This design was run with modified .lib files in place of the original ASAP7 PDK's. Gate delays, capacitances and power were changed (see the excerpt below), so these are not the results of the original ASAP7. The PDK's .lef, .gds and wire RC files are unchanged.

[src/rtl/blink_rate_regs_if.sv]
// Processor register-slot bus for blink_rate_regs.
// Carries select, strobes, address and data.
interface blink_rate_regs_if;
  logic        cs;
  logic        write;
  logic        read;
  logic [2:0]  addr;
  logic [31:0] wr_data;
  logic [31:0] rd_data;

  modport master (
    output cs, write, read, addr, wr_data,
    input  rd_data
  );

  modport slave (
    input  cs, write, read, addr, wr_data,
    output rd_data
  );
endinterface

[src/rtl/blink_rate_regs.sv]
// Staged blink-period registers with aligned commit for four LED channels.
// BLINK_RATE_REGS_READBACK_EN enables readback of STAGE0..3 and CTRL.
module blink_rate_regs #(
  parameter logic [15:0] DEFAULT_PERIOD = 16'd500,
  parameter int          CNT_W          = 8
) (
  input  logic               clk,
  input  logic               reset,
  blink_rate_regs_if.slave   bus,
  input  logic               sync_tick,
  output logic [15:0]        reg_out0,
  output logic [15:0]        reg_out1,
  output logic [15:0]        reg_out2,
  output logic [15:0]        reg_out3,
  output logic               pending
);

  typedef enum logic [1:0] {
    IDLE,
    WAIT_SYNC,
    APPLY
  } state_t;

  state_t state_q, state_d;

  logic [15:0]      stage_q  [4];
  logic [15:0]      active_q [4];
  logic [3:0]       en_mask_q;
  logic             sync_mode_q;
  logic [CNT_W-1:0] cnt_q;
  logic [31:0]      rd_q;
  logic [31:0]      rd_mux;
  logic [7:0]       cnt8;
  logic             wr, rd;
  logic             stage_wr, ctrl_wr, commit;
  logic             unused_bits;

  assign wr       = bus.cs & bus.write;
  assign rd       = bus.cs & bus.read;
  assign stage_wr = wr & ~bus.addr[2];
  assign ctrl_wr  = wr & (bus.addr == 3'd4);
  assign commit   = ctrl_wr & bus.wr_data[0];

  assign pending  = (state_q == WAIT_SYNC);
  assign cnt8     = 8'(cnt_q);

  always_comb begin
    state_d = state_q;
    case (state_q)
      WAIT_SYNC: begin
        if (sync_tick) state_d = APPLY;
      end
      default: begin
        // APPLY accepts a new commit exactly like IDLE
        state_d = IDLE;
        if (commit)
          state_d = bus.wr_data[1] ? WAIT_SYNC : APPLY;
      end
    endcase
  end

  always_ff @(posedge clk or negedge reset) begin
    if (!reset) state_q <= IDLE;
    else        state_q <= state_d;
  end

  always_comb begin
    rd_mux = '0;
    case (bus.addr)
`ifdef BLINK_RATE_REGS_READBACK_EN
      3'd0, 3'd1, 3'd2, 3'd3:
        rd_mux = {16'h0, stage_q[bus.addr[1:0]]};
      3'd4:
        rd_mux = {24'h0, en_mask_q, 2'b0, sync_mode_q, 1'b0};
`endif
      3'd5:
        rd_mux = {16'h0, cnt8, en_mask_q, 3'b0, pending};
      default: rd_mux = '0;
    endcase
  end

  always_ff @(posedge clk or negedge reset) begin
    if (!reset) begin
      for (int i = 0; i < 4; i++) begin
        stage_q[i]  <= DEFAULT_PERIOD;
        active_q[i] <= DEFAULT_PERIOD;
      end
      en_mask_q   <= 4'hF;
      sync_mode_q <= 1'b0;
      cnt_q       <= '0;
      rd_q        <= '0;
    end else begin
      if (stage_wr)
        stage_q[bus.addr[1:0]] <= bus.wr_data[15:0];
      if (ctrl_wr) begin
        en_mask_q   <= bus.wr_data[7:4];
        sync_mode_q <= bus.wr_data[1];
      end
      // ACTIVE loads the pre-write STAGE value
      if (state_q == APPLY) begin
        for (int i = 0; i < 4; i++)
          active_q[i] <= stage_q[i];
        cnt_q <= cnt_q + 1'b1;
      end
      if (rd)
        rd_q <= rd_mux;
    end
  end

  assign bus.rd_data = rd_q;

  assign reg_out0 = en_mask_q[0] ? active_q[0] : 16'h0;
  assign reg_out1 = en_mask_q[1] ? active_q[1] : 16'h0;
  assign reg_out2 = en_mask_q[2] ? active_q[2] : 16'h0;
  assign reg_out3 = en_mask_q[3] ? active_q[3] : 16'h0;

  assign unused_bits = ^{bus.wr_data[31:16],
                         bus.wr_data[3:2],
                         sync_mode_q};

endmodule

[src/flat_wrapper.sv]
// flat-port wrapper written by rule: the top's interface ports become plain ports
module blink_rate_regs_flat 
#(
  parameter logic [15:0] DEFAULT_PERIOD = 16'd500,
  parameter int          CNT_W          = 8
)
  (clk, reset, sync_tick, reg_out0, reg_out1, reg_out2, reg_out3, pending, bus_cs, bus_write, bus_read, bus_addr, bus_wr_data, bus_rd_data);
  blink_rate_regs_if bus_i ();
  input  logic clk;
  input  logic reset;
  input  logic sync_tick;
  output logic [15:0] reg_out0;
  output logic [15:0] reg_out1;
  output logic [15:0] reg_out2;
  output logic [15:0] reg_out3;
  output logic pending;
  input wire logic [$bits(bus_i.cs)-1:0] bus_cs;
  input wire logic [$bits(bus_i.write)-1:0] bus_write;
  input wire logic [$bits(bus_i.read)-1:0] bus_read;
  input wire logic [$bits(bus_i.addr)-1:0] bus_addr;
  input wire logic [$bits(bus_i.wr_data)-1:0] bus_wr_data;
  output wire logic [$bits(bus_i.rd_data)-1:0] bus_rd_data;
  assign bus_i.cs = bus_cs;
  assign bus_i.write = bus_write;
  assign bus_i.read = bus_read;
  assign bus_i.addr = bus_addr;
  assign bus_i.wr_data = bus_wr_data;
  assign bus_rd_data = bus_i.rd_data;
  blink_rate_regs #(.DEFAULT_PERIOD(DEFAULT_PERIOD), .CNT_W(CNT_W)) u_core (.clk(clk), .reset(reset), .bus(bus_i), .sync_tick(sync_tick), .reg_out0(reg_out0), .reg_out1(reg_out1), .reg_out2(reg_out2), .reg_out3(reg_out3), .pending(pending));
endmodule
[config.mk]
export PLATFORM = asap7
export DESIGN_NAME = blink_rate_regs_flat
export DESIGN_NICKNAME = d
export VERILOG_FILES = /design/src/rtl/blink_rate_regs_if.sv /design/src/rtl/blink_rate_regs.sv /design/src/flat_wrapper.sv
export SDC_FILE = /design/constraint.sdc
export NUM_CORES = 1
export LEC_CHECK = 0
export ABC_AREA = 1
export BUFFER_PORTS_ARGS = -buffer_cell BUFx2_ASAP7_75t_R
export CORE_MARGIN = 3
export CORE_UTILIZATION = 40
export CORNER = TC
export CTS_CLUSTER_DIAMETER = 40
export DETAILED_ROUTE_END_ITERATION = 10
export SYNTH_ARGS = -nofsm -noshare
export SYNTH_HDL_FRONTEND = slang
export SYNTH_SLANG_ARGS = --single-unit
export TC_NLDM_LIB_FILES = /design/modified/asap7sc7p5t_AO_RVT_TT_nldm_211120.lib /design/modified/asap7sc7p5t_INVBUF_RVT_TT_nldm_220122.lib /design/modified/asap7sc7p5t_OA_RVT_TT_nldm_211120.lib /design/modified/asap7sc7p5t_SIMPLE_RVT_TT_nldm_211120.lib /design/modified/asap7sc7p5t_SEQ_RVT_TT_nldm_220123.lib
export TNS_END_PERCENT = 5
[constraint.sdc]
# times in ps, capacitances in fF
create_clock -name clk -period 310 [get_ports clk]
set_input_delay 46.5 -clock clk [delete_from_list [all_inputs] [get_ports clk]]
set_output_delay 46.5 -clock clk [all_outputs]
set_load 1 [all_outputs]
[asap7_excerpts/config.mk]
# Excerpt of asap7/config.mk
# The design's config.mk overrides what is set with ?=.
export DONT_USE_CELLS          = *x1p*_ASAP7* *xp*_ASAP7*
export DONT_USE_CELLS          += SDF* ICG*
export MIN_ROUTING_LAYER       ?= M2
export MIN_CLK_ROUTING_LAYER   ?= M4
export MAX_ROUTING_LAYER       ?= M7
[asap7_excerpts/tech.lef]
# Excerpt of asap7/lef/asap7_tech_1x_201209.lef
LAYER M2
  TYPE ROUTING ;
  DIRECTION HORIZONTAL ;
  WIDTH 0.018 ;
  PITCH 0.045 0.036 ;
END M2
LAYER M3
  TYPE ROUTING ;
  DIRECTION VERTICAL ;
  PITCH 0.036 ;
  WIDTH 0.018 ;
END M3
LAYER M4
  TYPE ROUTING ;
  DIRECTION HORIZONTAL ;
  PITCH 0.048 ;
  WIDTH 0.024 ;
END M4
LAYER M5
  TYPE ROUTING ;
  DIRECTION VERTICAL ;
  PITCH 0.048 ;
  WIDTH 0.024 ;
END M5
LAYER M6
  TYPE ROUTING ;
  DIRECTION HORIZONTAL ;
  PITCH 0.064 ;
  WIDTH 0.032 ;
END M6
LAYER M7
  TYPE ROUTING ;
  DIRECTION VERTICAL ;
  PITCH 0.064 ;
  WIDTH 0.032 ;
  TYPE ROUTING ;
  DIRECTION VERTICAL ;
END M7
# Excerpt of asap7/lef/asap7sc7p5t_28_R_1x_220121a.lef
SITE asap7sc7p5t
  CLASS CORE ;
  SIZE 0.054 BY 0.270 ;
END asap7sc7p5t
[asap7_excerpts/setRC.tcl]
# Excerpt of asap7/setRC.tcl
# Resistance in kohm and capacitance in fF, per um of wire. Final timing uses extracted values instead.
set_layer_rc -layer M2 -resistance 4.62311E-02 -capacitance 1.84542E-01
set_layer_rc -layer M3 -resistance 3.63251E-02 -capacitance 1.53955E-01
set_layer_rc -layer M4 -resistance 2.03083E-02 -capacitance 1.89434E-01
set_layer_rc -layer M5 -resistance 1.93005E-02 -capacitance 1.71593E-01
set_layer_rc -layer M6 -resistance 1.18619E-02 -capacitance 1.76146E-01
set_layer_rc -layer M7 -resistance 1.25311E-02 -capacitance 1.47030E-01
set_wire_rc -signal -resistance 3.23151E-02 -capacitance 1.73323E-01
set_wire_rc -clock -resistance 5.13971E-02 -capacitance 1.44549E-01
[asap7_excerpts/modified/cells.lib]
/* modified .lib (not the original values) */
/* Excerpt of the modified library that the flow read. Cells: for some kinds of gate, the type with
   the most total area after synthesis of run 1. It also covers part of the worst setup path after
   synthesis of run 1. Some of that path's arcs have their delay table, with only the index points
   near the path's slews and loads. The other tables are samples, cut to their first index points.
   Units and nominal conditions, the same in each file, are given once. Everything else is left out.
   */
/* /design/modified/asap7sc7p5t_AO_RVT_TT_nldm_211120.lib (modified) */
library (asap7sc7p5t_AO_RVT_TT_nldm_211120) {
  delay_model : table_lookup;
  capacitive_load_unit (1,ff);
  leakage_power_unit : "1pW";
  time_unit : "1ps";
  voltage_unit : "1V";
  nom_voltage : 0.7;
  lu_table_template (delay_template_7x7_x1) {
    variable_1 : input_net_transition;
    variable_2 : total_output_net_capacitance;
  }
  power_lut_template (power_template_7x7_x1) {
    variable_1 : input_transition_time;
    variable_2 : total_output_net_capacitance;
  }
  cell (AOI21x1_ASAP7_75t_R) {
    area : 0.11664;
    leakage_power () {
      value : 90.1409;
    }
    pin (Y) {
      direction : output;
      function : "(!A1 * !B) + (!A2 * !B)";
      timing () {
        related_pin : "A1";
        timing_sense : negative_unate;
        timing_type : combinational;
        cell_rise (delay_template_7x7_x1) {
          index_1 ("5, 10");
          index_2 ("0.36, 0.72");
          values ( \
            "7.81279, 9.27388", \
            "9.00534, 10.4526" \
          );
        }
      }
      internal_power () {
        related_pin : "B";
        when : "(!A1 * !A2)";
        rise_power (power_template_7x7_x1) {
          index_1 ("5, 10, 20");
          index_2 ("0.36, 0.72, 1.44");
          values ( \
            "0.380486, 0.386406, 0.39363", \
            "0.371868, 0.379232, 0.385893", \
            "0.371475, 0.371383, 0.373695" \
          );
        }
      }
    }
    pin (A1) {
      direction : input;
      capacitance : 1.26827;
      rise_capacitance : 1.25267;
      fall_capacitance : 1.26827;
    }
    pin (A2) {
      direction : input;
      capacitance : 1.09815;
      rise_capacitance : 1.09815;
      fall_capacitance : 1.09721;
    }
    pin (B) {
      direction : input;
      capacitance : 1.29318;
      rise_capacitance : 1.29318;
      fall_capacitance : 1.29094;
    }
  }
}
/* /design/modified/asap7sc7p5t_INVBUF_RVT_TT_nldm_220122.lib (modified) */
library (asap7sc7p5t_INVBUF_RVT_TT_nldm_211120) {
  lu_table_template (delay_template_7x7_x1) {
    variable_1 : input_net_transition;
    variable_2 : total_output_net_capacitance;
  }
  cell (BUFx2_ASAP7_75t_R) {
    area : 0.0729;
    leakage_power () {
      value : 84.5841;
    }
    pin (Y) {
      direction : output;
      function : "A";
      timing () {
        related_pin : "A";
        timing_sense : positive_unate;
        timing_type : combinational;
        cell_rise (delay_template_7x7_x1) {
          index_1 ("20, 40");
          index_2 ("5.76, 11.52, 23.04");
          values ( \
            "26.4895, 36.1535, 55.3702", \
            "31.1832, 40.8886, 60.056" \
          );
        }
      }
    }
    pin (A) {
      direction : input;
      capacitance : 0.464823;
      rise_capacitance : 0.464823;
      fall_capacitance : 0.46478;
    }
  }
  cell (BUFx3_ASAP7_75t_R) {
    area : 0.08748;
    pin (Y) {
      direction : output;
      function : "A";
      timing () {
        related_pin : "A";
        timing_sense : positive_unate;
        timing_type : combinational;
        cell_rise (delay_template_7x7_x1) {
          index_1 ("10, 20, 40");
          index_2 ("5.76, 11.52");
          values ( \
            "19.9263, 26.5495", \
            "22.6472, 29.1994", \
            "27.1568, 33.7915" \
          );
        }
      }
    }
    pin (A) {
      direction : input;
      capacitance : 0.547743;
      rise_capacitance : 0.547743;
      fall_capacitance : 0.547722;
    }
  }
  cell (INVx1_ASAP7_75t_R) {
    area : 0.04374;
    leakage_power () {
      value : 23.0215;
    }
    pin (Y) {
      direction : output;
      function : "!A";
      timing () {
        related_pin : "A";
        timing_sense : negative_unate;
        timing_type : combinational;
        cell_rise (delay_template_7x7_x1) {
          index_1 ("5, 10, 20");
          index_2 ("0.72, 1.44, 2.88");
          values ( \
            "4.76593, 6.79046, 10.7471", \
            "6.00256, 8.01497, 11.9459", \
            "7.99931, 10.5353, 14.6036" \
          );
        }
      }
    }
    pin (A) {
      direction : input;
      capacitance : 0.539337;
      rise_capacitance : 0.539337;
      fall_capacitance : 0.539093;
    }
  }
}
/* /design/modified/asap7sc7p5t_OA_RVT_TT_nldm_211120.lib (modified) */
library (asap7sc7p5t_OA_RVT_TT_nldm_211120) {
  lu_table_template (delay_template_7x7_x1) {
    variable_1 : input_net_transition;
    variable_2 : total_output_net_capacitance;
  }
  cell (OAI21x1_ASAP7_75t_R) {
    area : 0.11664;
    leakage_power () {
      value : 72.8442;
    }
    pin (Y) {
      direction : output;
      function : "(!A1 * !A2) + (!B)";
      timing () {
        related_pin : "A1";
        timing_sense : negative_unate;
        timing_type : combinational;
        cell_rise (delay_template_7x7_x1) {
          index_1 ("5, 10");
          index_2 ("0.72, 1.44, 2.88");
          values ( \
            "6.61222, 8.4361, 12.0558", \
            "7.5831, 9.42528, 13.0678" \
          );
        }
      }
    }
    pin (A1) {
      direction : input;
      capacitance : 1.13465;
      rise_capacitance : 1.13465;
      fall_capacitance : 1.11899;
    }
    pin (A2) {
      direction : input;
      capacitance : 0.971547;
      rise_capacitance : 0.971547;
      fall_capacitance : 0.97147;
    }
    pin (B) {
      direction : input;
      capacitance : 1.2757;
      rise_capacitance : 1.27352;
      fall_capacitance : 1.2757;
    }
  }
}
/* /design/modified/asap7sc7p5t_SIMPLE_RVT_TT_nldm_211120.lib (modified) */
library (asap7sc7p5t_SIMPLE_RVT_TT_nldm_211120) {
  lu_table_template (delay_template_7x7_x1) {
    variable_1 : input_net_transition;
    variable_2 : total_output_net_capacitance;
  }
  power_lut_template (power_template_7x7_x1) {
    variable_1 : input_transition_time;
    variable_2 : total_output_net_capacitance;
  }
  cell (AND3x1_ASAP7_75t_R) {
    area : 0.08748;
    leakage_power () {
      value : 44.3344;
    }
    pin (Y) {
      direction : output;
      function : "(A * B * C)";
      timing () {
        related_pin : "A";
        timing_sense : positive_unate;
        timing_type : combinational;
        cell_rise (delay_template_7x7_x1) {
          index_1 ("5, 10");
          index_2 ("0.72, 1.44");
          values ( \
            "12.2658, 14.3839", \
            "12.9914, 15.1361" \
          );
        }
      }
    }
    pin (A) {
      direction : input;
      capacitance : 0.566165;
      rise_capacitance : 0.565538;
      fall_capacitance : 0.566165;
    }
    pin (B) {
      direction : input;
      capacitance : 0.530894;
      rise_capacitance : 0.530894;
      fall_capacitance : 0.519457;
    }
    pin (C) {
      direction : input;
      capacitance : 0.530198;
      rise_capacitance : 0.530198;
      fall_capacitance : 0.517706;
    }
  }
  cell (NAND2x1_ASAP7_75t_R) {
    area : 0.08748;
    leakage_power () {
      value : 42.8807;
    }
    pin (Y) {
      direction : output;
      function : "(!A) + (!B)";
      timing () {
        related_pin : "A";
        timing_sense : negative_unate;
        timing_type : combinational;
        cell_rise (delay_template_7x7_x1) {
          index_1 ("5, 10, 20");
          index_2 ("0.72, 1.44");
          values ( \
            "8.50922, 10.9399", \
            "9.91585, 12.4263", \
            "12.9156, 15.3787" \
          );
        }
      }
    }
    pin (A) {
      direction : input;
      capacitance : 0.910968;
      rise_capacitance : 0.910968;
      fall_capacitance : 0.877653;
    }
    pin (B) {
      direction : input;
      capacitance : 0.911105;
      rise_capacitance : 0.909736;
      fall_capacitance : 0.911105;
    }
  }
  cell (NOR2x1_ASAP7_75t_R) {
    area : 0.08748;
    leakage_power () {
      value : 50.8789;
    }
    pin (Y) {
      direction : output;
      function : "(!A * !B)";
      timing () {
        related_pin : "A";
        timing_sense : negative_unate;
        timing_type : combinational;
        cell_fall (delay_template_7x7_x1) {
          index_1 ("40, 80");
          index_2 ("0.72, 1.44");
          values ( \
            "10.1412, 12.3143", \
            "13.7124, 16.4688" \
          );
        }
      }
      internal_power () {
        related_pin : "B";
        rise_power (power_template_7x7_x1) {
          index_1 ("5, 10");
          index_2 ("0.72, 1.44, 2.88");
          values ( \
            "0.317033, 0.323246, 0.327711", \
            "0.306981, 0.316542, 0.319194" \
          );
        }
      }
    }
    pin (A) {
      direction : input;
      capacitance : 1.2517;
      rise_capacitance : 1.20468;
      fall_capacitance : 1.2517;
    }
    pin (B) {
      direction : input;
      capacitance : 1.27147;
      rise_capacitance : 1.27147;
      fall_capacitance : 1.26839;
    }
  }
  cell (OR3x1_ASAP7_75t_R) {
    area : 0.08748;
    leakage_power () {
      value : 49.3933;
    }
    pin (Y) {
      direction : output;
      function : "(A) + (B) + (C)";
      timing () {
        related_pin : "A";
        timing_sense : positive_unate;
        timing_type : combinational;
        cell_rise (delay_template_7x7_x1) {
          index_1 ("5, 10, 20");
          index_2 ("0.72, 1.44, 2.88");
          values ( \
            "8.24891, 10.1463, 13.752", \
            "9.28785, 11.1816, 14.7931", \
            "11.0703, 12.9687, 16.5841" \
          );
        }
      }
    }
    pin (A) {
      direction : input;
      capacitance : 0.532358;
      rise_capacitance : 0.532358;
      fall_capacitance : 0.530471;
    }
    pin (B) {
      direction : input;
      capacitance : 0.497756;
      rise_capacitance : 0.487569;
      fall_capacitance : 0.497756;
    }
    pin (C) {
      direction : input;
      capacitance : 0.498013;
      rise_capacitance : 0.486876;
      fall_capacitance : 0.498013;
    }
  }
  cell (TIEHIx1_ASAP7_75t_R) {
    area : 0.04374;
    leakage_power () {
      value : 0.385807;
    }
    pin (H) {
      direction : output;
      function : "1";
    }
  }
  cell (XOR2x2_ASAP7_75t_R) {
    area : 0.16038;
    leakage_power () {
      value : 165.114;
    }
    pin (Y) {
      direction : output;
      function : "(A * !B) + (!A * B)";
      timing () {
        related_pin : "A";
        timing_sense : positive_unate;
        timing_type : combinational;
        when : "!B";
        cell_rise (delay_template_7x7_x1) {
          index_1 ("5, 10, 20");
          index_2 ("1.44, 2.88");
          values ( \
            "20.1577, 23.5763", \
            "21.2133, 24.6296", \
            "23.1706, 26.571" \
          );
        }
      }
    }
    pin (A) {
      direction : input;
      capacitance : 1.22471;
      rise_capacitance : 1.11607;
      fall_capacitance : 1.22471;
    }
    pin (B) {
      direction : input;
      capacitance : 1.2928;
      rise_capacitance : 1.2928;
      fall_capacitance : 1.28257;
    }
  }
}
/* /design/modified/asap7sc7p5t_SEQ_RVT_TT_nldm_220123.lib (modified) */
library (asap7sc7p5t_SEQ_RVT_TT_nldm_220123) {
  lu_table_template (delay_template_7x7) {
    variable_1 : input_net_transition;
    variable_2 : total_output_net_capacitance;
  }
  power_lut_template (passive_power_template_7x1) {
    variable_1 : input_transition_time;
  }
  cell (DFFASRHQNx1_ASAP7_75t_R) {
    area : 0.37908;
    leakage_power () {
      value : 167.362;
    }
    pin (QN) {
      direction : output;
      function : "IQN";
      timing () {
        related_pin : "CLK";
        timing_sense : non_unate;
        timing_type : rising_edge;
        cell_rise (delay_template_7x7) {
          index_1 ("5, 10, 20");
          index_2 ("0.72, 1.44, 2.88");
          values ( \
            "33.8488, 37.2719, 42.9011", \
            "34.9871, 38.4091, 44.0421", \
            "37.2016, 40.6351, 46.262" \
          );
        }
      }
    }
    pin (CLK) {
      direction : input;
      capacitance : 0.462899;
      rise_capacitance : 0.462899;
      fall_capacitance : 0.461096;
      internal_power () {
        when : "(!D * !RESETN * !SETN * !QN)";
        rise_power (passive_power_template_7x1) {
          index_1 ("5, 10, 20");
          values ( \
            "0.331097, 0.327494, 0.321443" \
          );
        }
      }
    }
    pin (D) {
      direction : input;
      capacitance : 0.561679;
      rise_capacitance : 0.561679;
      fall_capacitance : 0.558755;
    }
    pin (RESETN) {
      direction : input;
      capacitance : 0.73979;
      rise_capacitance : 0.73979;
      fall_capacitance : 0.737324;
    }
    pin (SETN) {
      direction : input;
      capacitance : 1.07945;
      rise_capacitance : 1.07724;
      fall_capacitance : 1.07945;
    }
    ff (IQN,IQNN) {
      clear : "!SETN";
      clocked_on : "CLK";
      next_state : "!D";
      preset : "!RESETN";
    }
  }
}
# results with the modified .lib
* Cells and area after synthesis of run 1, for the excerpt's cell types *
cells by type
  cell              count  total area (um2)
  DFFASRHQNx1       155    58.757
  NOR2x1            92     8.048
  AOI21x1           65     7.582
  OAI21x1           64     7.465
  AND3x1            71     6.211
  NAND2x1           37     3.237
  BUFx2             41     2.989
  INVx1             44     1.925
  BUFx3             17     1.487
  OR3x1             13     1.137
  XOR2x2            3      0.481
  TIEHIx1           1      0.044
  other types (15)  59     6.182
  all cells         662    105.545

* Slew, load and delay along the worst setup path after synthesis of run 1 *
No wires, ideal clock.

launch
  path kind = register to output
  launch clock arrival = 0.0 ps

arc by arc
  cell         timing arc  edges       input transition (ps)  output load (fF)  arc delay (ps)
  DFFASRHQNx1  CLK->QN     rise->rise  0.0                    0.55              31.9
  BUFx3        A->Y        rise->rise  11.5                   9.39              24.5
  BUFx2        A->Y        rise->rise  26.4                   12.58             39.4
  NOR2x1       A->Y        rise->fall  49.1                   1.00              11.9

at the end point
  arrival time = 107.7 ps
  required time = 263.5 ps
  slack = 155.8 ps

# results with the modified .lib
==> results of run 1 <==
==> how the worst max path moves through the flow <==
stage / startpoint / end / slack (ps) / cells after the start
CTS: u_core.en_mask_q[3]$_DFFE_PN1P_ / reg_out3[0] / 42 / 3
detailed placement: bus_cs / u_core.stage_q[42]$_DFFE_PN0P_ / 108 / 6
global route: u_core.en_mask_q[2]$_DFFE_PN1P_ / reg_out2[3] / 31 / 2
finish: u_core.en_mask_q[3]$_DFFE_PN1P_ / reg_out3[0] / 43 / 3
global placement: bus_cs / u_core.stage_q[41]$_DFFE_PN0P_ / 110 / 6
floorplan: u_core.en_mask_q[2]$_DFFE_PN1P_ / reg_out2[6] / 156 / 3
==> per-layer routing <==
layer / routed length, µm / up-vias
M5: 101 / 0
M2: 943 / 3779
M6: 0 / 0
M1: - / 2424
M3: 1128 / 349
M7: 0 / -
M4: 271 / 81
==> worst min-delay path: cells and delay by family <==
family                 cells  cell delay [ps]
buffers and inverters      1               19
AOI/OAI and AO/OA          1                5
and+or+nand+nor            1               13
==> registers in the layout, indices dropped and copies added (netlist names) <==
name,count
u_core.en_mask_q,4
u_core.state_q,2
u_core.active_q,64
u_core.bus.rd_data,13
u_core.cnt8,8
u_core.stage_q,64
==> cell usage after synthesis <==
library cell  count  area, µm²
BUFx6f            2     0.2916
INVx1            44      1.925
AO21x1            7     0.6124
AOI21x1          65      7.582
TIELOx1           1    0.04374
OAI22x1           1     0.1458
XNOR2x2           1     0.1604
AND2x2           20      1.750
NAND2x1          37      3.237
OR2x2             1    0.08748
XOR2x2            3     0.4811
BUFx2            41      2.989
NOR3x1            1     0.1604
NOR2x1           92      8.048
AND3x1           71      6.211
AND2x4            1     0.1458
BUFx4f            4     0.4666
TIEHIx1           1    0.04374
AND4x1            1     0.1021
DFFASRHQNx1     155      58.76
INVx2             2     0.1166
NOR2x2            1     0.1458
BUFx3            17      1.487
OAI21x1          64      7.465
BUFx12f           2     0.5249
AO21x2           14      1.429
OR3x1            13      1.137
==> power by group <==
group | leakage [nW] | total [mW] | switching (mW) | internal, mW
registers | 15.6 | 1.13 | 0.198 | 0.929
logic | 26.8 | 0.391 | 0.165 | 0.226
clock network | 3.93 | 0.479 | 0.239 | 0.240
==> final cells by class <==
class / instances / area [µm²]
fill: 1445 / 133.4
sequential: 155 / 58.76
multi-input combinational: 393 / 38.90
timing repair buffer: 113 / 8.704
tie: 174 / 7.611
clock buffer: 19 / 3.558
tap: 118 / 3.441
inverter: 46 / 2.041
clock inverter: 13 / 1.677
==> kinds of logic (layout without fill, tap and decap cells) <==
| logic type | count (synthesis) | count (layout) |
|---|---|---|
| and+or+nand+nor | 238 | 238 |
| buffers and inverters | 112 | 191 |
| DFF | 155 | 155 |
| xor gates and xnor gates | 4 | 4 |
| AOI/OAI and AO/OA | 151 | 151 |
| other | 2 | 174 |
==> repair_timing <==
action,4_1_cts,5_1_grt
hold endpoints to repair,0,3
hold buffers,0,1
setup buffers,0,0
==> impl_metrics.env, run 1 <==
export IMPL_status="completed"
export IMPL_worstHoldPathCells=3
export IMPL_dpl_instance_area_um2=119.4
export IMPL_ios=138
export IMPL_hp_start="bus_wr_data[1]"
export IMPL_power_mw=1.997
export IMPL_gr_usage_m4_pct=3.277
export IMPL_synthAdderAreaFrac_pct=0
export IMPL_cts_htree_levels=4
export IMPL_grt_pass1_vias=6071
export IMPL_powerDensity_nw_per_um2=16020
export IMPL_ant_nets=0
export IMPL_rows=59
export IMPL_worstReg2RegStart="u_core.state_q[0]$_DFFE_PN0P_"
export IMPL_worst_path_max_delay_cell="DFFASRHQNx1"
export IMPL_ys_seq_elements=155
export IMPL_clkTransAtPathRegs_ps=15
export IMPL_synth_compound_area_share_pct=16.33
export IMPL_m3_usage_pct=11.21
export IMPL_clk_latency_ps=66
export IMPL_root_buffer="BUFx4"
export IMPL_min_period_over_period_pct=86.20
export IMPL_fin_setup_tns_ps=0
export IMPL_fmax_mhz=3742
export IMPL_design_area_um2=124.7
export IMPL_dieArea_um2=494.8
export IMPL_diodes=0
export IMPL_grt_pass1_wl_um=3711
export IMPL_drive_above_1_share_pct=20.59
export IMPL_cts_made_buffers=17
export IMPL_yosysWarnings=1
export IMPL_synth_cell_type_count=27
export IMPL_r2r_end="u_core.active_q[7]$_DFFE_PN1P_"
export IMPL_grt_setup_unrepaired="false"
export IMPL_path_max_fanout=13
export IMPL_first_pass_iters=4
export IMPL_synth_comb_area_leader="simple AND/OR/NAND/NOR gates"
export IMPL_area_delta_synth_final_pct=18.14
export IMPL_path_buf_inv=2
export IMPL_synth_simple_area_share_pct=19.92
export IMPL_route_detailed_drc=0
export IMPL_hold_slack_ps=7.378
export IMPL_grt_start_max_net_pins=65
export IMPL_postSynthAreaPerCell_um2=0.1594
export IMPL_cp_slowest_stage_delay_ps=87
export IMPL_gp_congestion=0.5201
export IMPL_final_cell_mix="DFFASRHQNx1, TIEHIx1, BUFx2"
export IMPL_drv_cap=0
export IMPL_die_w_um=22.24
export IMPL_wl_per_cell_um=2.371
export IMPL_slew_violations=0
export IMPL_cts_sinks=155
export IMPL_fin_nets=941
export IMPL_dp_slack_ps=108.3
export IMPL_hold_path_endpoint="u_core.stage_q[1]$_DFFE_PN0P_"
export IMPL_skew_ps=3.953
export IMPL_critical_path_required_ps=264
export IMPL_tightest_slew_ps=173.2
export IMPL_netlist_area_um2=105.5
export IMPL_relSlewSlack_pct=45.88
export IMPL_hold_class="in -> reg"
export IMPL_die_h_um=22.24
export IMPL_cts_tree="built"
export IMPL_power_leakage_nw=46.38
export IMPL_place_hpwl_um=1769
export IMPL_reg2reg_slack_ps=105
export IMPL_ff2ff_path_depth=5
export IMPL_synth_xor_area_share_pct=0.6078
export IMPL_period_needed_ps=267.2
export IMPL_drtIter0Drc=168
export IMPL_core_area_um2=258.1
export IMPL_fin_ws_ps=42.77
export IMPL_portBuffers=102
export IMPL_postRouteWirelength_um=2445
export IMPL_drt_vias_per_instance=6.434
export IMPL_path_cells="BUFx3 > NOR2x1 > BUFx2"
export IMPL_synth_cells=662
export IMPL_critPathCaptureType="primary output"
export IMPL_grt_most_used_layer="M2"
export IMPL_crit_type="reg -> out"
export IMPL_dp_cells=998
export IMPL_clockBufferDepth=2
export IMPL_postCtsResizedCells=0
export IMPL_m2_usage_pct=12.96
export IMPL_overflow=0
export IMPL_hold_viol=0
export IMPL_setup_viol=0
export IMPL_via_count=6633
export IMPL_start_kind="flop"
export IMPL_grt_usage_pct=5.977
export IMPL_final_cells=1031
export IMPL_critPathTopFamily="flip-flops"
export IMPL_arrival_ps=221
export IMPL_ys_seq_area_share_pct=55.67
export IMPL_start_util_pct=40.90
export IMPL_peakVddDrop_mv=4.456
export IMPL_final_util_pct=48.32
(Power assumes the default switching activity.)
==> run 2, diff against run 1 <==
clock period = 320 ps   (was 310 ps; I/O delays follow)
# results with the modified .lib
==> run 2 against run 1 <==
  * Total power is 3.0% lower
  * Sequential share of layout area hardly changed
  * Sequential power is 4% lower
  * Count of clock-buffer cells in the layout stayed put
  * Core utilization hardly changed
  * Hold slack better by 0.22 ps
  * Largest cell class unchanged
  * Flip-flop and latch count stayed put
  * Die area stayed put
  * Clock power is 3% lower
  * Register-to-register slack better by 12 ps
  * Highest routed layer unchanged
  * Critical endpoint is now reg_out3[9]
  * Non-clock buffer count stayed put
==> impl_metrics.env, run 2 (synthesized netlist as in run 1, its figures left out) <==
export IMPL_status="completed"
export IMPL_path_max_fanout=18
export IMPL_worstHoldPathCells=3
export IMPL_portBuffers=102
export IMPL_critPathCaptureType="primary output"
export IMPL_root_buffer="BUFx4"
export IMPL_tightest_slew_ps=182.2
export IMPL_cts_made_buffers=17
export IMPL_drive_above_1_share_pct=20.59
export IMPL_grt_pass1_vias=5905
export IMPL_place_hpwl_um=1778
export IMPL_route_detailed_drc=0
export IMPL_crit_type="reg -> out"
export IMPL_period_needed_ps=271.1
export IMPL_cts_tree="built"
export IMPL_hold_class="in -> reg"
export IMPL_fin_ws_ps=48.92
export IMPL_ios=138
export IMPL_path_buf_inv=1
export IMPL_hold_viol=0
export IMPL_postCtsResizedCells=0
export IMPL_design_area_um2=124.6
export IMPL_grt_setup_unrepaired="false"
export IMPL_clk_latency_ps=66
export IMPL_powerDensity_nw_per_um2=15540
export IMPL_relSlewSlack_pct=43.05
export IMPL_rows=59
export IMPL_power_mw=1.936
export IMPL_peakVddDrop_mv=4.056
export IMPL_die_h_um=22.24
export IMPL_arrival_ps=223
export IMPL_r2r_end="u_core.active_q[0]$_DFFE_PN0P_"
export IMPL_area_delta_synth_final_pct=18.07
export IMPL_skew_ps=4.221
export IMPL_hold_path_endpoint="u_core.stage_q[31]$_DFFE_PN0P_"
export IMPL_fin_nets=941
export IMPL_power_leakage_nw=46.23
export IMPL_worstReg2RegStart="u_core.state_q[1]$_DFFE_PN0P_"
export IMPL_overflow=0
export IMPL_first_pass_iters=3
export IMPL_grt_start_max_net_pins=66
export IMPL_fmax_mhz=3689
export IMPL_clockBufferDepth=2
export IMPL_cts_htree_levels=4
export IMPL_dp_slack_ps=109.1
export IMPL_worst_path_max_delay_cell="DFFASRHQNx1"
export IMPL_start_kind="flop"
export IMPL_critical_path_required_ps=272
export IMPL_drt_vias_per_instance=6.334
export IMPL_hp_start="bus_wr_data[15]"
export IMPL_fin_setup_tns_ps=0
export IMPL_cts_sinks=155
export IMPL_drtIter0Drc=100
export IMPL_start_util_pct=40.90
export IMPL_m3_length_um=1097
export IMPL_drv_cap=0
export IMPL_gp_congestion=0.5278
export IMPL_dpl_instance_area_um2=119.3
export IMPL_ff2ff_path_depth=4
export IMPL_clkTransAtPathRegs_ps=14
export IMPL_critPathTopFamily="flip-flops"
export IMPL_diodes=0
export IMPL_slew_violations=0
export IMPL_path_cells="NOR2x1 > BUFx2"
export IMPL_cts_setup_buffers=0
export IMPL_m2Wirelength_um=937
export IMPL_grt_usage_pct=5.820
export IMPL_core_area_um2=258.1
export IMPL_cp_slowest_stage_delay_ps=103
export IMPL_reg2reg_slack_ps=117
export IMPL_dp_cells=998
export IMPL_via_count=6530
export IMPL_m4WireLength_um=278
export IMPL_ant_nets=0
export IMPL_postRouteWirelength_um=2418
export IMPL_setup_viol=0
export IMPL_min_period_over_period_pct=84.71
export IMPL_dieArea_um2=494.8
export IMPL_final_cell_mix="DFFASRHQNx1, TIEHIx1, BUFx2"
export IMPL_grt_pass1_wl_um=3632
export IMPL_die_w_um=22.24
export IMPL_wl_per_cell_um=2.345
export IMPL_final_cells=1031
run 2: cell count changes in the layout (fill, tap and decap cells not counted):
cell	previous run	this run
BUFx3	5	7
BUFx6f	5	3
INVx3	2	4
INVx4	4	2
BUFx2	103	102
BUFx4f	1	2
CKINVDCx5p33	1	0
CKINVDCx6p67	1	2
run 2: final cells by class:
class,count,area [µm²]
well taps,118,3.441
tie cells,174,7.611
repair buffers,113,8.588
multi-input cells,393,38.90
clock buffers,19,3.601
inverters,46,2.041
clock inverters,13,1.677
fillers,1409,133.5
flip-flops and latches,155,58.76
run 2: power breakdown:
| group | total (mW) | internal [mW] | switching, mW |
|---|---|---|---|
| logic | 0.376 | 0.218 | 0.157 |
| registers | 1.09 | 0.900 | 0.194 |
| clock network | 0.467 | 0.235 | 0.232 |
run 2: metrics by stage:
stage / hold slack (ps) / util [%]
floorplan: 30.40 / -
global placement: 35.85 / 46.21
detailed placement: 36.10 / 46.21
CTS: 6.440 / 48.29
global route: 4.830 / 48.29
finish: 7.595 / 48.29
run 2: worst reg2reg max path, stage delays in order (launching register included):
cell	delay (ps)
DFFASRHQNx1	51
NOR2x2	14
INVx2	36
BUFx3	50
AOI21x1	38
run 2: routing by layer:
layer | track usage, % | vias to the layer above | share of wire, %
M1 | - | 2424 | -
M2 | 12.68 | 3702 | 39
M3 | 10.71 | 322 | 45
M4 | 3.423 | 82 | 11
M5 | 1.832 | 0 | 4.3
M6 | 0 | 0 | 0
M7 | 0 | - | 0
run 2: what timing repair did:
item	CTS	global route
hold buffers	1	0
hold endpoints to repair	1	0
endpoints found under the setup margin	0	0
run 2: worst max path at each step:
stage                                    start     endpoint  slack, ps  cells after the start
5_1_grt          u_core.state_q[0]$_DFFE_PN0P_      pending         37                      3
6_report       u_core.en_mask_q[3]$_DFFE_PN1P_  reg_out3[9]         49                      2
3_3_place_gp     u_core.state_q[0]$_DFFE_PN0P_      pending        109                      3
2_1_floorplan  u_core.en_mask_q[2]$_DFFE_PN1P_  reg_out2[6]        164                      3
4_1_cts          u_core.state_q[0]$_DFFE_PN0P_      pending         39                      3
3_5_place_dp     u_core.state_q[0]$_DFFE_PN0P_      pending        109                      3
==> run 3, diff against run 2 <==
ABC_AREA = 0   (was 1)
clock period = 272 ps   (was 320 ps; I/O delays follow)
# results with the modified .lib
==> run 3 against run 2 <==
  * Count of clock-buffer cells in the layout fell by 2
  * Clock power increased by 19%
  * Synthesized area shrank 4.3%
  * Final area decreased by 0.19%
  * Critical endpoint is now reg_out0[11]
  * Largest power group unchanged
==> impl_metrics.env, run 3 <==
export IMPL_portBuffers=102
export IMPL_powerDensity_nw_per_um2=18010
export IMPL_worstSetupStartpoint="u_core.en_mask_q[0]$_DFFE_PN1P_"
export IMPL_path_max_fanout=10
export IMPL_synthMostInstantiatedCell="DFFASRHQNx1"
export IMPL_drv_cap=0
export IMPL_grt_most_used_layer="M2"
export IMPL_m2_usage_pct=13.20
export IMPL_wl_per_cell_um=2.413
export IMPL_synth_ff_type="DFFASRHQNx1"
export IMPL_worstReg2RegStart="u_core.state_q[1]$_DFFE_PN0P_"
export IMPL_area_delta_synth_final_pct=23.17
export IMPL_overflow=0
export IMPL_start_kind="flop"
export IMPL_m3_usage_pct=11.85
export IMPL_root_buffer="BUFx4"
export IMPL_die_h_um=21.89
export IMPL_ys_top_cells_by_count="DFFASRHQNx1, NOR2x1, AND3x1, AOI21x1, BUFx2"
export IMPL_peakVddDrop_mv=5.198
export IMPL_hold_viol=0
export IMPL_fin_nets=922
export IMPL_m3_length_um=1163
export IMPL_final_cell_mix="DFFASRHQNx1, TIEHIx1, BUFx2"
export IMPL_grt_pass1_vias=6222
export IMPL_route_detailed_drc=0
export IMPL_skew_ps=4.553
export IMPL_gr_usage_m4_pct=3.183
export IMPL_relSlewSlack_pct=46.94
export IMPL_first_pass_iters=4
export IMPL_postRouteWirelength_um=2432
export IMPL_drive_above_1_share_pct=23.83
export IMPL_grt_start_max_net_pins=65
export IMPL_min_period_over_period_pct=91.53
export IMPL_ys_seq_area_share_pct=58.19
export IMPL_clockBufferDepth=2
export IMPL_drt_vias_per_instance=6.619
export IMPL_clkTransAtPathRegs_ps=14
export IMPL_rows=57
export IMPL_cts_tree="built"
export IMPL_dp_slack_ps=71.06
export IMPL_m2Wirelength_um=881
export IMPL_hold_class="in -> async"
export IMPL_worst_path_max_delay_cell="DFFASRHQNx1"
export IMPL_path_cells="BUFx6f > NOR2x1 > BUFx2"
export IMPL_setup_viol=0
export IMPL_critical_path_required_ps=231
export IMPL_diodes=0
export IMPL_power_leakage_nw=46.85
export IMPL_cp_slowest_stage_delay_ps=74
export IMPL_core_area_um2=243.5
export IMPL_synth_cell_type_count=23
export IMPL_drtIter0Drc=178
export IMPL_yosys_area_top_type="DFFASRHQNx1"
export IMPL_cts_made_buffers=17
export IMPL_cts_sinks=155
export IMPL_fin_setup_tns_ps=0
export IMPL_place_hpwl_um=1788
export IMPL_grt_pass1_wl_um=3715
export IMPL_clk_latency_ps=67
export IMPL_status="completed"
export IMPL_fillers=1247
export IMPL_grt_setup_unrepaired="false"
export IMPL_grt_usage_pct=6.148
export IMPL_slew_violations=0
export IMPL_tightest_slew_ps=169.8
export IMPL_fin_ws_ps=23.03
export IMPL_crit_type="reg -> out"
export IMPL_reg2reg_slack_ps=67
export IMPL_cts_htree_levels=4
export IMPL_ios=138
export IMPL_yosys_top_cells_area="DFFASRHQNx1, NOR2x1, AOI21x1, AND3x1, BUFx2"
export IMPL_netlist_area_um2=101.0
export IMPL_period_needed_ps=249.0
export IMPL_die_w_um=21.89
export IMPL_arrival_ps=208
export IMPL_yosysWarnings=1
export IMPL_postSynthAreaPerCell_um2=0.1639
export IMPL_ant_nets=0
export IMPL_dieArea_um2=479.1
export IMPL_m4WireLength_um=287
export IMPL_netlist_area_leader_share_pct=58.19
export IMPL_ys_seq_elements=155
export IMPL_critPathCaptureType="primary output"
export IMPL_gp_congestion=0.5178
export IMPL_via_count=6672
export IMPL_synth_cells=616
export IMPL_fmax_mhz=4017
export IMPL_synthArstFlopShare_pct=100.0
export IMPL_start_util_pct=41.47
## run 3: critical path: cells and delay by family, from the launching register on
| kind | cells | cell delay [ps] |
|---|---|---|
| flip-flops | 1 | 74 |
| buffers and inverters | 2 | 50 |
| AND/OR/NAND/NOR | 1 | 8 |
## run 3: path summary, 6_finish.rpt
path / end / cells past startpoint
worst max-delay path: reg_out0[11] / 3
worst min-delay path: u_core.stage_q[41]$_DFFE_PN0P_ / 2
worst max register to register: u_core.active_q[4]$_DFFE_PN1P_ / 4
worst min register to register: u_core.bus.rd_data[15]$_DFFE_PN0P_ / 1
max in group asynchronous: u_core.stage_q[4]$_DFFE_PN1P_ / 3
min in group clk: u_core.stage_q[37]$_DFFE_PN1P_ / 2
## run 3: per-stage QoR
stage	hold WS (ps)	util, %	instance area [µm²]	std cells	total power, mW
global route	0.01782	51.08	124.4	1008	2.317
finish	3.414	51.08	124.4	1008	2.240
global placement	35.64	48.14	117.2	962	1.699
CTS	0.05066	50.90	123.9	1002	2.257
detailed placement	35.97	48.14	117.2	962	1.708
floorplan	23.20	-	108.5	788	1.543
## run 3: layout make-up
type	count	area, µm²	area share [%]
sequential	155	58.76	47.24
multi-input combinational	373	36.38	29.25
inverter	21	0.9185	0.7385
timing repair buffer	139	11.26	9.049
clock inverter	15	2.770	2.227
tie	174	7.611	6.119
tap	114	3.324	2.673
clock buffer	17	3.368	2.708
## run 3: report_power, final
| group | switching, mW | internal, mW |
|---|---|---|
| combinational | 0.215 | 0.277 |
| clock | 0.283 | 0.272 |
| sequential | 0.176 | 1.02 |
## run 3: per-layer routing
layer	part of all wire, %	vias up
M1	-	2377
M2	36	3786
M3	48	428
M4	12	81
M5	4.1	0
M6	0	0
M7	0	-
## run 3: what timing repair did
item | CTS | global route
setup buffers | 0 | 0
hold buffers | 8 | 6
hold endpoints to repair | 16 | 10
resized for setup | 0 | 0
setup endpoints to repair | 0 | 0
## run 3: cell families (layout without fill, tap and decap cells)
kind of cell           after synthesis  in the layout  share of synthesized area (%)
XOR/XNOR                             6              6                         0.9529
buffers and inverters               86            192                          5.703
flip-flops                         155            155                          58.19
AO/OA/AOI/OAI                      149            149                          16.03
other                                2            174                        0.08663
AND/OR/NAND/NOR                    218            218                          19.04
